==> src/rtl/controller_input_conditioner_if.sv <==
// Bus between the controller manager/processor and one input conditioner instance.
// rawInput is sampled every cycle with no valid/ready and no backpressure. readStrobe is a single-cycle pulse.
interface controller_input_conditioner_if;
  logic [31:0] rawInput;
  logic        readStrobe;
  logic [31:0] condInput;
  logic [31:0] pressEvents;
  logic        anyPress;

  modport master (
    output rawInput, readStrobe,
    input  condInput, pressEvents, anyPress
  );

  modport slave (
    input  rawInput, readStrobe,
    output condInput, pressEvents, anyPress
  );
endinterface

==> src/rtl/controller_input_conditioner.sv <==
// Per-player controller word conditioner: synchroniser, button debounce, stick hysteresis, sticky press events.
// Optional macro CONDITIONER_RELEASE_EDGE_EN adds release-edge events in pressEvents[9:0].
module controller_input_conditioner #(
  parameter int DEBOUNCE_CYCLES = 50000,
  parameter int STICK_DEADBAND  = 2
) (
  input logic fastClock,
  input logic reset,
  controller_input_conditioner_if.slave bus
);

  localparam logic [15:0] CNT_MAX  = 16'(DEBOUNCE_CYCLES - 1);
  localparam logic [4:0]  DEADBAND = 5'(STICK_DEADBAND);

  logic [9:0]       btn_s1_q, btn_s1_d, btn_s2_q, btn_s2_d;
  logic             fac_s1_q, fac_s1_d, fac_s2_q, fac_s2_d;
  logic [3:0]       x_s1_q, x_s1_d, x_s2_q, x_s2_d;
  logic [3:0]       y_s1_q, y_s1_d, y_s2_q, y_s2_d;
  logic [9:0]       stable_q, stable_d;
  logic [9:0][15:0] cnt_q, cnt_d;
  logic [3:0]       x_q, x_d, y_q, y_d;
  logic [9:0]       press_q, press_d;
  logic [9:0]       rise;
  logic [9:0]       rel_bits;
  logic             unused_raw_bits;

  assign unused_raw_bits = ^{bus.rawInput[31:27], bus.rawInput[11:8], bus.rawInput[3:0]};

  // Extremes always pass so full tilt is never held back by the deadband.
  function automatic logic [3:0] hyst(input logic [3:0] s, input logic [3:0] cur);
    logic signed [4:0] diff;
    logic [4:0]        mag;
    diff = $signed({1'b0, s}) - $signed({1'b0, cur});
    mag  = diff[4] ? 5'(-diff) : 5'(diff);
    if (mag >= DEADBAND || s == 4'h0 || s == 4'hF) return s;
    return cur;
  endfunction

  always_comb begin
    btn_s1_d = bus.rawInput[25:16];
    btn_s2_d = btn_s1_q;
    fac_s1_d = bus.rawInput[26];
    fac_s2_d = fac_s1_q;
    x_s1_d   = bus.rawInput[7:4];
    x_s2_d   = x_s1_q;
    y_s1_d   = bus.rawInput[15:12];
    y_s2_d   = y_s1_q;
    stable_d = stable_q;
    cnt_d    = cnt_q;
    for (int i = 0; i < 10; i++) begin
      if (btn_s2_q[i] == stable_q[i]) begin
        cnt_d[i] = '0;
      end else if (cnt_q[i] == CNT_MAX) begin
        stable_d[i] = btn_s2_q[i];
        cnt_d[i]    = '0;
      end else begin
        cnt_d[i] = cnt_q[i] + 16'd1;
      end
    end
    x_d     = hyst(x_s2_q, x_q);
    y_d     = hyst(y_s2_q, y_q);
    rise    = stable_d & ~stable_q;
    // A rise in the same cycle as the clear strobe must survive.
    press_d = (bus.readStrobe ? 10'b0 : press_q) | rise;
  end

  always_ff @(posedge fastClock or posedge reset) begin
    if (reset) begin
      btn_s1_q <= '0;
      btn_s2_q <= '0;
      fac_s1_q <= 1'b1;
      fac_s2_q <= 1'b1;
      x_s1_q   <= '0;
      x_s2_q   <= '0;
      y_s1_q   <= '0;
      y_s2_q   <= '0;
      stable_q <= '0;
      cnt_q    <= '0;
      x_q      <= '0;
      y_q      <= '0;
      press_q  <= '0;
    end else begin
      btn_s1_q <= btn_s1_d;
      btn_s2_q <= btn_s2_d;
      fac_s1_q <= fac_s1_d;
      fac_s2_q <= fac_s2_d;
      x_s1_q   <= x_s1_d;
      x_s2_q   <= x_s2_d;
      y_s1_q   <= y_s1_d;
      y_s2_q   <= y_s2_d;
      stable_q <= stable_d;
      cnt_q    <= cnt_d;
      x_q      <= x_d;
      y_q      <= y_d;
      press_q  <= press_d;
    end
  end

`ifdef CONDITIONER_RELEASE_EDGE_EN
  logic [9:0] rel_q, rel_d;

  always_comb begin
    rel_d = (bus.readStrobe ? 10'b0 : rel_q) | (stable_q & ~stable_d);
  end

  always_ff @(posedge fastClock or posedge reset) begin
    if (reset) rel_q <= '0;
    else       rel_q <= rel_d;
  end

  assign rel_bits = rel_q;
`else
  assign rel_bits = '0;
`endif

  assign bus.condInput   = {5'b0, fac_s2_q, stable_q, y_q, 4'b0, x_q, 4'b0};
  assign bus.pressEvents = {6'b0, press_q, 6'b0, rel_bits};
  assign bus.anyPress    = |press_q | |rel_bits;

endmodule
==> src/flat_wrapper.sv <==
// flat-port wrapper written by rule: the top's interface ports become plain ports
module controller_input_conditioner_flat 
#(
  parameter int DEBOUNCE_CYCLES = 50000,
  parameter int STICK_DEADBAND  = 2
)
  (fastClock, reset, bus_rawInput, bus_readStrobe, bus_condInput, bus_pressEvents, bus_anyPress);
  controller_input_conditioner_if bus_i ();
  input logic fastClock;
  input logic reset;
  input wire logic [$bits(bus_i.rawInput)-1:0] bus_rawInput;
  input wire logic [$bits(bus_i.readStrobe)-1:0] bus_readStrobe;
  output wire logic [$bits(bus_i.condInput)-1:0] bus_condInput;
  output wire logic [$bits(bus_i.pressEvents)-1:0] bus_pressEvents;
  output wire logic [$bits(bus_i.anyPress)-1:0] bus_anyPress;
  assign bus_i.rawInput = bus_rawInput;
  assign bus_i.readStrobe = bus_readStrobe;
  assign bus_condInput = bus_i.condInput;
  assign bus_pressEvents = bus_i.pressEvents;
  assign bus_anyPress = bus_i.anyPress;
  controller_input_conditioner #(.DEBOUNCE_CYCLES(DEBOUNCE_CYCLES), .STICK_DEADBAND(STICK_DEADBAND)) u_core (.fastClock(fastClock), .reset(reset), .bus(bus_i));
endmodule
==> config.mk <==
export PLATFORM = ihp-sg13g2
export DESIGN_NAME = controller_input_conditioner_flat
export DESIGN_NICKNAME = d
export VERILOG_FILES = /design/src/rtl/controller_input_conditioner_if.sv /design/src/rtl/controller_input_conditioner.sv /design/src/flat_wrapper.sv
export SDC_FILE = /design/constraint.sdc
export NUM_CORES = 1
export LEC_CHECK = 0
export ABC_AREA = 0
export ABC_CLOCK_PERIOD_IN_PS = 4850
export BUFFER_PORTS_ARGS = -buffer_cell sg13g2_buf_4
export CAP_MARGIN = 20
export CORE_AREA = 20 20 226 229
export CTS_CLUSTER_DIAMETER = 80
export DETAILED_ROUTE_END_ITERATION = 16
export DIE_AREA = 0 0 246 249
export GPL_TIMING_DRIVEN = 0
export PLACE_DENSITY = 0.67
export SYNTH_ARGS = -nofsm -noshare
export SYNTH_HDL_FRONTEND = slang
export SYNTH_SLANG_ARGS = --single-unit
==> constraint.sdc <==
create_clock -name fastClock -period 4.85 [get_ports fastClock]
set_clock_uncertainty 0.1 [all_clocks]
set_input_delay 0.485 -clock fastClock [delete_from_list [all_inputs] [get_ports fastClock]]
set_output_delay 0.485 -clock fastClock [all_outputs]
set_load 0.01 [all_outputs]
==> results.md, run 1 <==
- Status: complete, no violations
- Total wire length: between 20000 and 30000 um
- First-pass GRT wire length: roughly 44000 um
- Initial Utilization: 44.82%
- Worst Setup SP: u_core.press_q[7]
- RSZ-0062 raised after global routing: false
- RD Place Congestion: 0.5265
- Setup ws final: 3.101 ns
- Clk buf depth: 3
- Placed cell count: 1134
- Clk sink count: between 200 and 250
- Arrival @ worst endpoint: about 1.2 ns
- GR Util Metal3: just over 9%
- Area leader, netlist: dfrbpq_1
- CTS Buf Count: 38
- Final setup viols: 0
- Nets: 1209
- Synth area leaders: dfrbpq_1 (59%), nor2_1 (6.6%), xor2_1 (6.3%)
- WL Metal3: 11320 um
- Final cell count without fillers: approximately 1200
- Core area: approximately 0.042 sq mm
- Placed cell areas: between 0.02 and 0.025 sq mm
- Post-synth top area share: about three fifths
- Crit path max fanout: 3
- Final ANT Viol Nets: 0
- Post-place setup slack: between 2 and 3 ns
- Metal2 GRT Util: between 10% and 20%
- Largest family of logic cells by synthesized area: simple AND/OR/NAND/NOR gates
- Rows: between 50 and 60
- Vias in the first global route: 7105
- Cell depth of the worst flop-to-flop path: 9
- #FFs+latches synth: approximately 230
- Post-synthesis xor/xnor area fraction: 12.36%
- Die height: about 250 um
- Initial antenna violation count: 0
- Fmax: 571.8 MHz
- Fin util: 52.07%
- Final hold violations: 0
- Area share of and/or/nand/nor cells after synthesis: about a fifth
- Wire length on Metal2: around 16000 um
- Rel. slew slack: 83.51%
- Worst Path Required: 4.26 ns
- P&R area growth vs syn: 16.19%
- Hold_buf cts: 0
- Largest net degree at the start of global routing: 9
- DRC: 0
- Hold Path Class: reg2reg
- Design area: 0.02184 sq mm
- I/O pin count: 100
- Cells after synthesis: 1001
- Grt ovf: 0
- Diodes inserted: 0
- Worst Tran Pin Value: 0.4134 ns
- Fillcell total: 2277
- Post-CTS Setup Bufs: 0
- Period utilization: 36.06%
- Metal4 GRT Util: less than 1%
- Leak pwr: between 1000 and 1500 nW
- GRT Util Overall: between 5 and 6%
- Metal4 wire length: roughly 190 um
- Max cap viols: 0
- GR peak layer: Metal2
- Max-fanout violation count: 0
- FF-to-FF End: u_core.cnt_q[110]
- Peak supply drop: ~2.8 mV
- Syn Area/Cell: between 15 and 20 sq um
- Pwr dens: just over 200 mW/mm^2
- DR vias: around 6700
- Setup Crit Path Kind: reg2out
- # Taps: 0
- Compound-cell area share of the yosys netlist: roughly 1.5%
- CP Capture Type: primary output
- Total number of yosys warnings: 1
- Reg2Reg Launch Point: u_core.cnt_q[96]
- Most frequent cell after synthesis: dfrbpq_1
- Via density: between 5 and 6
- Post-CTS sizing: 0
- Synthesized area: around 0.019 sq mm
- Sequential element share of the synthesized area: between 50 and 60%
- Synth Flop Type: dfrbpq_1
- Iter 0 DRT Violations: 300
- CP endpoint: bus_anyPress
- Crit path launch type: flip-flop
- Post-DP HPWL: between 15000 and 20000 um
- Ratio of cells with drive above 1 in the final layout: between 10 and 15%
- Commonest cells post-synth: dfrbpq_1 (226), nor2_1 (171), xor2_1 (81)
- Port Buffer Count: 50
- Router iterations before antenna repair: 4
- Root Buffer: buf_8
- Reg2Reg Setup Slack: about 3.4 ns
- CTS HTree Levels: 3
- Worst-Skew Late Latency: 0.29 ns
- Number of library cell types mapped by synthesis: 31
- Die Area: roughly 0.06 sq mm
- Mux share of post-synthesis cell area: 1.738%
- WL/cell: between 20 and 25 um
- Tmin final: between 1.5 and 2 ns
- Chip width: around 250 um
- Total negative setup slack: 0 ns
- Slew Limit Fails: 0
- CTS tree: built
- Worst-path clk slew: ~0.030 ns
-- through the flow --
stage	hold slack, ns	power (W)
after global routing	0.08785	0.004570
final	0.08887	0.004448
after detailed placement	0.08422	0.002794
after global placement	0.08406	0.002821
after CTS	0.08831	0.004476
after floorplan	0.08358	0.002753
-- cell type report --
| class | instances | area, sq um | area share [%] |
|---|---|---|---|
| Inverter | 42 | 228.6 | 1.047 |
| Clock inverter | 1 | 5.443 | 0.02493 |
| Multi-Input combinational cell | 655 | 6817 | 31.22 |
| Sequential cell | 226 | 11070 | 50.70 |
| Clock buffer | 42 | 1709 | 7.827 |
| Buffer | 77 | 669.5 | 3.066 |
| Tie cell | 35 | 254.0 | 1.163 |
| Timing Repair Buffer | 99 | 1081 | 4.952 |
-- per-layer routing --
layer   vias to the layer above  part of all wire (%)
Metal5                        -                     0
Metal1                     3729                     -
Metal3                       32                    42
Metal4                        0                  0.69
Metal2                     2957                    57
-- flip-flops by register name, indices dropped and copies added, names as in the netlist --
name,cells
u_core.fac_s1_q,1
u_core.y_s1_q,4
u_core.press_q,10
u_core.fac_s2_q,1
u_core.stable_q,10
u_core.x_s2_q,4
u_core.btn_s2_q,10
u_core.y_q,4
u_core.x_s1_q,4
u_core.x_q,4
u_core.btn_s1_q,10
u_core.y_s2_q,4
u_core.cnt_q,160
-- power breakdown --
part,total (W),switching [W],internal [W]
combinational,0.000172,0.0000914,0.0000805
clock,0.00167,0.000548,0.00112
sequential,0.00260,0.0000313,0.00257
total,0.00445,0.000671,0.00378
-- worst min-delay path by stage --
stage	startpoint	endpoint	slack [ns]	cells after the start
6_report	u_core.y_s1_q[2]	u_core.y_s2_q[2]	0.09	0
5_1_grt	u_core.y_s1_q[0]	u_core.y_s2_q[0]	0.09	0
4_1_cts	u_core.y_s1_q[2]	u_core.y_s2_q[2]	0.09	0
3_5_place_dp	u_core.y_s1_q[0]	u_core.y_s2_q[0]	0.08	0
3_3_place_gp	u_core.x_s1_q[1]	u_core.x_s2_q[1]	0.08	0
2_1_floorplan	u_core.btn_s1_q[0]	u_core.btn_s2_q[0]	0.08	0
-- critical path: stages, from the launching register on --
cell      delay, ns
dfrbpq_1       0.22
nor4_1         0.39
nand3_1        0.16
buf_4          0.11
-- cell usage in the layout, fill, tap and decap left out, drive strengths merged, types with 20 or more instances in the layout --
cell type and instances:
buf 218, nand2 75, xnor2 79, inv 43, nor4 20, dfrbpq 226
nand2b 28, nand3 40, nor2 175, tielo 35, xor2 81, nand4 34
-- cells by family (layout without fill, tap and decap cells) --
family                 count (synthesis)  in the layout
buffers and inverters                119            261
XOR/XNOR                             160            160
AND/OR/NAND/NOR                      447            447
flip-flops                           226            226
multiplexers                          18             18
AO/OA/AOI/OAI                         30             30
other                                  1             35
Power figures use the tool's default switching activity.
==> run 2: changes to the inputs <==
Settings changed: ABC_CLOCK_PERIOD_IN_PS 4850 to 1400.
Clock period 4.85 ns to 1.4 ns, I/O delays scaled along.
==> run 2 against run 1 <==
Sequential share of layout area fell by 1.1 points. First-iteration DRC count fell by 25%. Die area did not move. Utilization rose by 1.3 points. Non-clock buffer count rose by 40. Count of clock-buffer cells in the layout fell by 1. Combinational power rose to 3.7 times the previous value. Total power rose to 3.4 times the previous value. Register-to-register slack got worse by 3.3 ns. Design area rose by 2.6%. Worst hold slack got worse by 0.046 ns. Setup slack got worse by 3.0 ns.
==> results.md, run 2 (synthesized netlist as in run 1, its figures left out) <==
- Status: complete, no violations
- Hold Path Sink: u_core.press_q[0]
- Worst-Skew Late Latency: 0.29 ns
- P&R area growth vs syn: 19.15%
- Commonest non-fill, non-tap cells in the layout: dfrbpq_1 (206), nor2_1 (171), buf_1 (130)
- Via density: between 5 and 6
- Clk sink count: roughly 230
- Clock network power share: 36.9%
- Commonest non-fill, non-tap cell in the layout: dfrbpq_1
- Router iterations before antenna repair: 4
- Worst hold margin: around 0.043 ns
- Psw: about 0.0023 W
- CP Capture Type: flip-flop
- Setup ws final: roughly 0.064 ns
- Hold Path Class: in2reg
- Worst Path Required: about 1.5 ns
- Chip width: 246 um
- Reg2Reg Setup Slack: 0.06 ns
- Hold depth: 3
- Fmax: around 750 MHz
- Crit path launch type: flip-flop
- Max-fanout violation count: 0
- Clk buf depth: 3
- Nets: 1249
- Worst hold path startpoint: bus_readStrobe
- Flop pwr share: 58.9%
- Diodes inserted: 0
- Die height: between 200 and 250 um
- Tmin final: ~1.3 ns
- Die Area: roughly 0.06 sq mm
- Final setup viols: 0
- Max cap viols: 0
- Vias in the first global route: ~7200
- Sw Share: between 10% and 20%
- RSZ-0062 raised after global routing: true
- Rows: 54
- Port Buffer Count: 50
- CTS tree: built
- Slew Limit Fails: 0
- Crit path max fanout: 8
- Total Power: ~0.015 W
- WL Metal3: between 10000 and 15000 um
- Largest net degree at the start of global routing: 9
- Combinational share of power: approximately 4.2%
- Setup Crit Path Kind: reg2reg
- Max FFs per register: 160
- RD Place Congestion: between 0.5 and 0.6
- Ratio of cells with drive above 1 in the final layout: 12.24%
- I/O pin count: 100
- Iter 0 DRT Violations: 226
- Core area: roughly 0.042 sq mm
- Placed cell areas: 0.02014 sq mm
- Grt ovf: 0
- Highest routed layer: Metal4
- Final ANT Viol Nets: 0
- Wire length on Metal2: ~16000 um
- GRT Util Overall: between 5 and 6%
- Largest reg by FF count: u_core.cnt_q
- Final hold violations: 0
- Root Buffer: buf_8
- Int Power: 0.01303 W
- Post-DP HPWL: 19920 um
- Worst Tran Pin Value: 0.3172 ns
- # Taps: 0
- Post-place setup slack: -0.1030 ns
- Metal4 wire length: ~130 um
- Total wire length: approximately 28000 um
- Leak pwr: between 1000 and 1500 nW
- Initial antenna violation count: 0
- Reg2Reg Launch Point: u_core.cnt_q[35]
- Rel. slew slack: between 80% and 90%
- Peak supply drop: between 10 and 15 mV
- DR vias: 6893
- FF-to-FF End: u_core.cnt_q[47]
- DRC: 0
- Pwr dens: 684.7 mW/mm^2
- Period utilization: 95.44%
- CTS HTree Levels: 3
- First-pass GRT wire length: 44620 um
- WL/cell: between 20 and 25 um
- Worst-path clk slew: 0.02 ns
- Design area: around 0.022 sq mm
- CTS Buf Count: 38
- Cell depth of the worst flop-to-flop path: 8
- Initial Utilization: 44.82%
- Arrival @ worst endpoint: 1.40 ns
run 2: cell types whose count changed in the layout (fill, tap and decap cells not counted), moves of 4 or more:
cell	previous run	this run
buf_1	108	130
buf_2	12	8
dfrbpq_1	226	206
dfrbpq_2	0	20
dlygate4sd3_1	0	19
run 2: per-stage QoR:
step	util, %	setup TNS (ns)	cells
2_1_floorplan	-	0	1035
3_3_place_gp	47.17	-0.07793	1085
3_5_place_dp	48.03	-1.269	1135
4_1_cts	52.87	0	1199
5_1_grt	53.40	-0.05986	1217
6_report	53.40	0	1217
run 2: worst max path at each step:
stage	startpoint	end	slack, ns	cells past startpoint
global placement	u_core.cnt_q[96]	u_core.cnt_q[110]	-0.05	9
finish	u_core.cnt_q[35]	u_core.cnt_q[47]	0.06	8
global route	u_core.cnt_q[35]	u_core.cnt_q[47]	-0.06	8
CTS	u_core.cnt_q[82]	u_core.cnt_q[95]	0.01	8
floorplan	u_core.cnt_q[97]	u_core.cnt_q[110]	0.04	9
detailed placement	reset	u_core.cnt_q[101]	-0.10	6
run 2: final cells by class:
class / count / area (sq um)
inverter: 42 / 241.3
clock inverter: 2 / 18.14
fill: 2237 / 19540
clock buffer: 41 / 1664
timing repair buffer: 143 / 1580
buffer: 73 / 665.9
tie: 35 / 254.0
multi-input combinational: 655 / 6862
sequential: 226 / 11110
run 2: critical path, stage by stage (launching register included):
cell	delay [ns]
dfrbpq_1	0.19
and4_1	0.19
buf_8	0.09
and3_1	0.13
and2_1	0.10
buf_4	0.11
nand4_1	0.13
xnor2_1	0.13
nor2_1	0.06
run 2: repair_timing:
action                                  4_1_cts  5_1_grt
hold buffers                                 19        0
setup buffers                                 4       20
gates resized for setup                       8       26
pin swaps                                    11       28
endpoints found under the hold margin        19        0
endpoints found under the setup margin        9       42
run 2: per-layer routing:
layer	up-vias	global-route usage [%]
Metal3	33	9.276
Metal2	3057	15.27
Metal4	0	0
Metal1	3803	-
Metal5	-	0
run 2: power groups by stage:
stage          registers (W)  logic [W]  clock network (W)
2_1_floorplan        0.00907   0.000372                  0
3_3_place_gp         0.00909   0.000552                  0
3_5_place_dp         0.00908   0.000595                  0
4_1_cts              0.00902   0.000637            0.00575
5_1_grt              0.00904   0.000714            0.00598
6_report             0.00903   0.000642            0.00566
==> run 3: changes to the inputs <==
Settings changed: BUFFER_PORTS_ARGS -buffer_cell sg13g2_buf_4 to not set, DONT_BUFFER_PORTS set to 1, GPL_TIMING_DRIVEN 0 to 1, PLACE_DENSITY 0.67 to not set.
==> run 3 against run 2 <==
Register-to-register slack better by 0.02 ns. Design area is 5.5% lower. Utilization is 3.0 points lower. Sequential share of layout area is 2.7 points higher. Worst hold slack better by 0.046 ns. Fmax is 1.4% higher. Global-route usage is 0.26 points lower. Die area stayed put. Via count is 5.8% lower. Critical path type unchanged. First-iteration DRC count is 15% higher. Sequential power hardly changed.
==> results.md, run 3 (synthesized netlist as in run 1, its figures left out) <==
- Status: complete, no violations
- WL/cell: 23.42 um
- Clk buf depth: 3
- Hold Path Class: reg2reg
- Largest reg by FF count: u_core.cnt_q
- Setup ws final: 0.08274 ns
- Leak pwr: around 1400 nW
- Via density: between 5 and 6
- Largest net degree at the start of global routing: 11
- Port Buffer Count: 0
- Final setup viols: 0
- Ratio of cells with drive above 1 in the final layout: 5.476%
- Die Area: 0.06125 sq mm
- CP Capture Type: flip-flop
- Commonest non-fill, non-tap cells in the layout: dfrbpq_1 (226), nor2_1 (171), buf_1 (85)
- Period utilization: between 90% and 100%
- Fmax: 759.2 MHz
- Router iterations before antenna repair: 4
- Arrival @ worst endpoint: approximately 1.4 ns
- Total wire length: about 26000 um
- Max FFs per register: 160
- Post-DP HPWL: roughly 19000 um
- Worst Tran Pin Value: 0.2630 ns
- I/O pin count: 100
- Chip width: 246 um
- Cell depth of the worst flop-to-flop path: 6
- Vias in the first global route: between 6000 and 7000
- DRC: 0
- Reg2Reg Launch Point: u_core.cnt_q[52]
- DR vias: around 6500
- Fillcell total: around 2300
- Rows: 54
- Slew Limit Fails: 0
- Post-place setup slack: about 0.045 ns
- Grt ovf: 0
- Hold depth: 0
- RSZ-0062 raised after global routing: false
- Crit path max fanout: 5
- Worst hold path startpoint: u_core.y_s1_q[1]
- Iter 0 DRT Violations: approximately 260
- Metal4 wire length: 179 um
- Worst hold margin: 0.08903 ns
- Root Buffer: buf_8
- Max-fanout violation count: 0
- Worst-Skew Late Latency: just under 0.3 ns
- Die height: ~250 um
- Clk sink count: 226
- Total Power: between 0.015 and 0.02 W
- Wire length on Metal2: 14690 um
- First-pass GRT wire length: about 43000 um
- Reg2Reg Setup Slack: a little over 0.08 ns
- Max cap viols: 0
- Diodes inserted: 0
- Core area: 0.04193 sq mm
- Initial antenna violation count: 0
- P&R area growth vs syn: 12.55%
- Initial Utilization: 44.82%
- CTS HTree Levels: 3
- Setup Crit Path Kind: reg2reg
- Final hold violations: 0
- WL Metal3: 11220 um
- Final ANT Viol Nets: 0
- Hold Path Sink: u_core.y_s2_q[1]
- Total negative setup slack: 0 ns
- CTS Buf Count: 38
- Tmin final: 1.317 ns
- RD Place Congestion: around 0.53
- Peak supply drop: approximately 22 mV
- CTS tree: built
- Crit path launch type: flip-flop
- GRT Util Overall: 5.713%
- Commonest non-fill, non-tap cell in the layout: dfrbpq_1
- Nets: 1146
- Rel. slew slack: between 80% and 90%
- Pwr dens: roughly 720 mW/mm^2
- # Taps: 0
- Worst-path clk slew: about 0.020 ns
- FF-to-FF End: u_core.cnt_q[63]
- Worst Path Required: between 1 and 1.5 ns
run 3: power breakdown:
group          total (W)  internal, W  switching, W
Sequential       0.00903      0.00891      0.000115
Combinational   0.000517     0.000227      0.000290
Clock            0.00576      0.00389       0.00187
Total             0.0153       0.0130       0.00227
run 3: final cells by class:
cell class | instances | area (sq um) | area share, %
tie cells | 35 | 254.0 | 1.201
inverters | 42 | 241.3 | 1.141
clock buffers | 42 | 1709 | 8.080
repair buffers | 113 | 1049 | 4.958
clock inverters | 1 | 5.443 | 0.02573
multi-input cells | 655 | 6822 | 32.25
flip-flops and latches | 226 | 11070 | 52.34
run 3: critical path, cell delays in order (launching register included):
cell and delay [ns]:
dfrbpq_1 0.21, nand4_1 0.21, nor2_2 0.10, and4_2 0.23
nand4_1 0.16, xor2_1 0.13, nor2_1 0.06
run 3: worst max-delay path by stage:
stage                          start                 to  slack (ns)  cells after the start
global placement    u_core.cnt_q[52]   u_core.cnt_q[62]        0.09                      6
CTS                 u_core.cnt_q[97]  u_core.cnt_q[110]        0.03                      6
detailed placement  u_core.cnt_q[97]  u_core.cnt_q[110]        0.05                      6
floorplan           u_core.cnt_q[97]  u_core.cnt_q[110]        0.04                      9
finish              u_core.cnt_q[52]   u_core.cnt_q[63]        0.08                      6
global route        u_core.cnt_q[81]   u_core.cnt_q[95]       0.002                      6
run 3: metal layers:
layer / up-vias / global-route usage [%] / part of all wire, %
Metal2: 2848 / 14.48 / 56
Metal3: 44 / 8.983 / 43
Metal4: 0 / 0 / 0.69
Metal1: 3603 / - / -
Metal5: - / 0 / 0
run 3: what timing repair did:
item,CTS,global route
hold endpoints to repair,33,0
setup endpoints to repair,0,9
hold buffers,21,0
setup buffers,0,4
gates resized for setup,0,4
run 3: through the flow:
stage	area [sq um]	utilization (%)	cells
CTS	21110	50.34	1109
detailed placement	19050	45.43	1045
global placement	19050	45.43	1045
floorplan	19050	-	1035
finish	21150	50.44	1114
global route	21150	50.44	1114
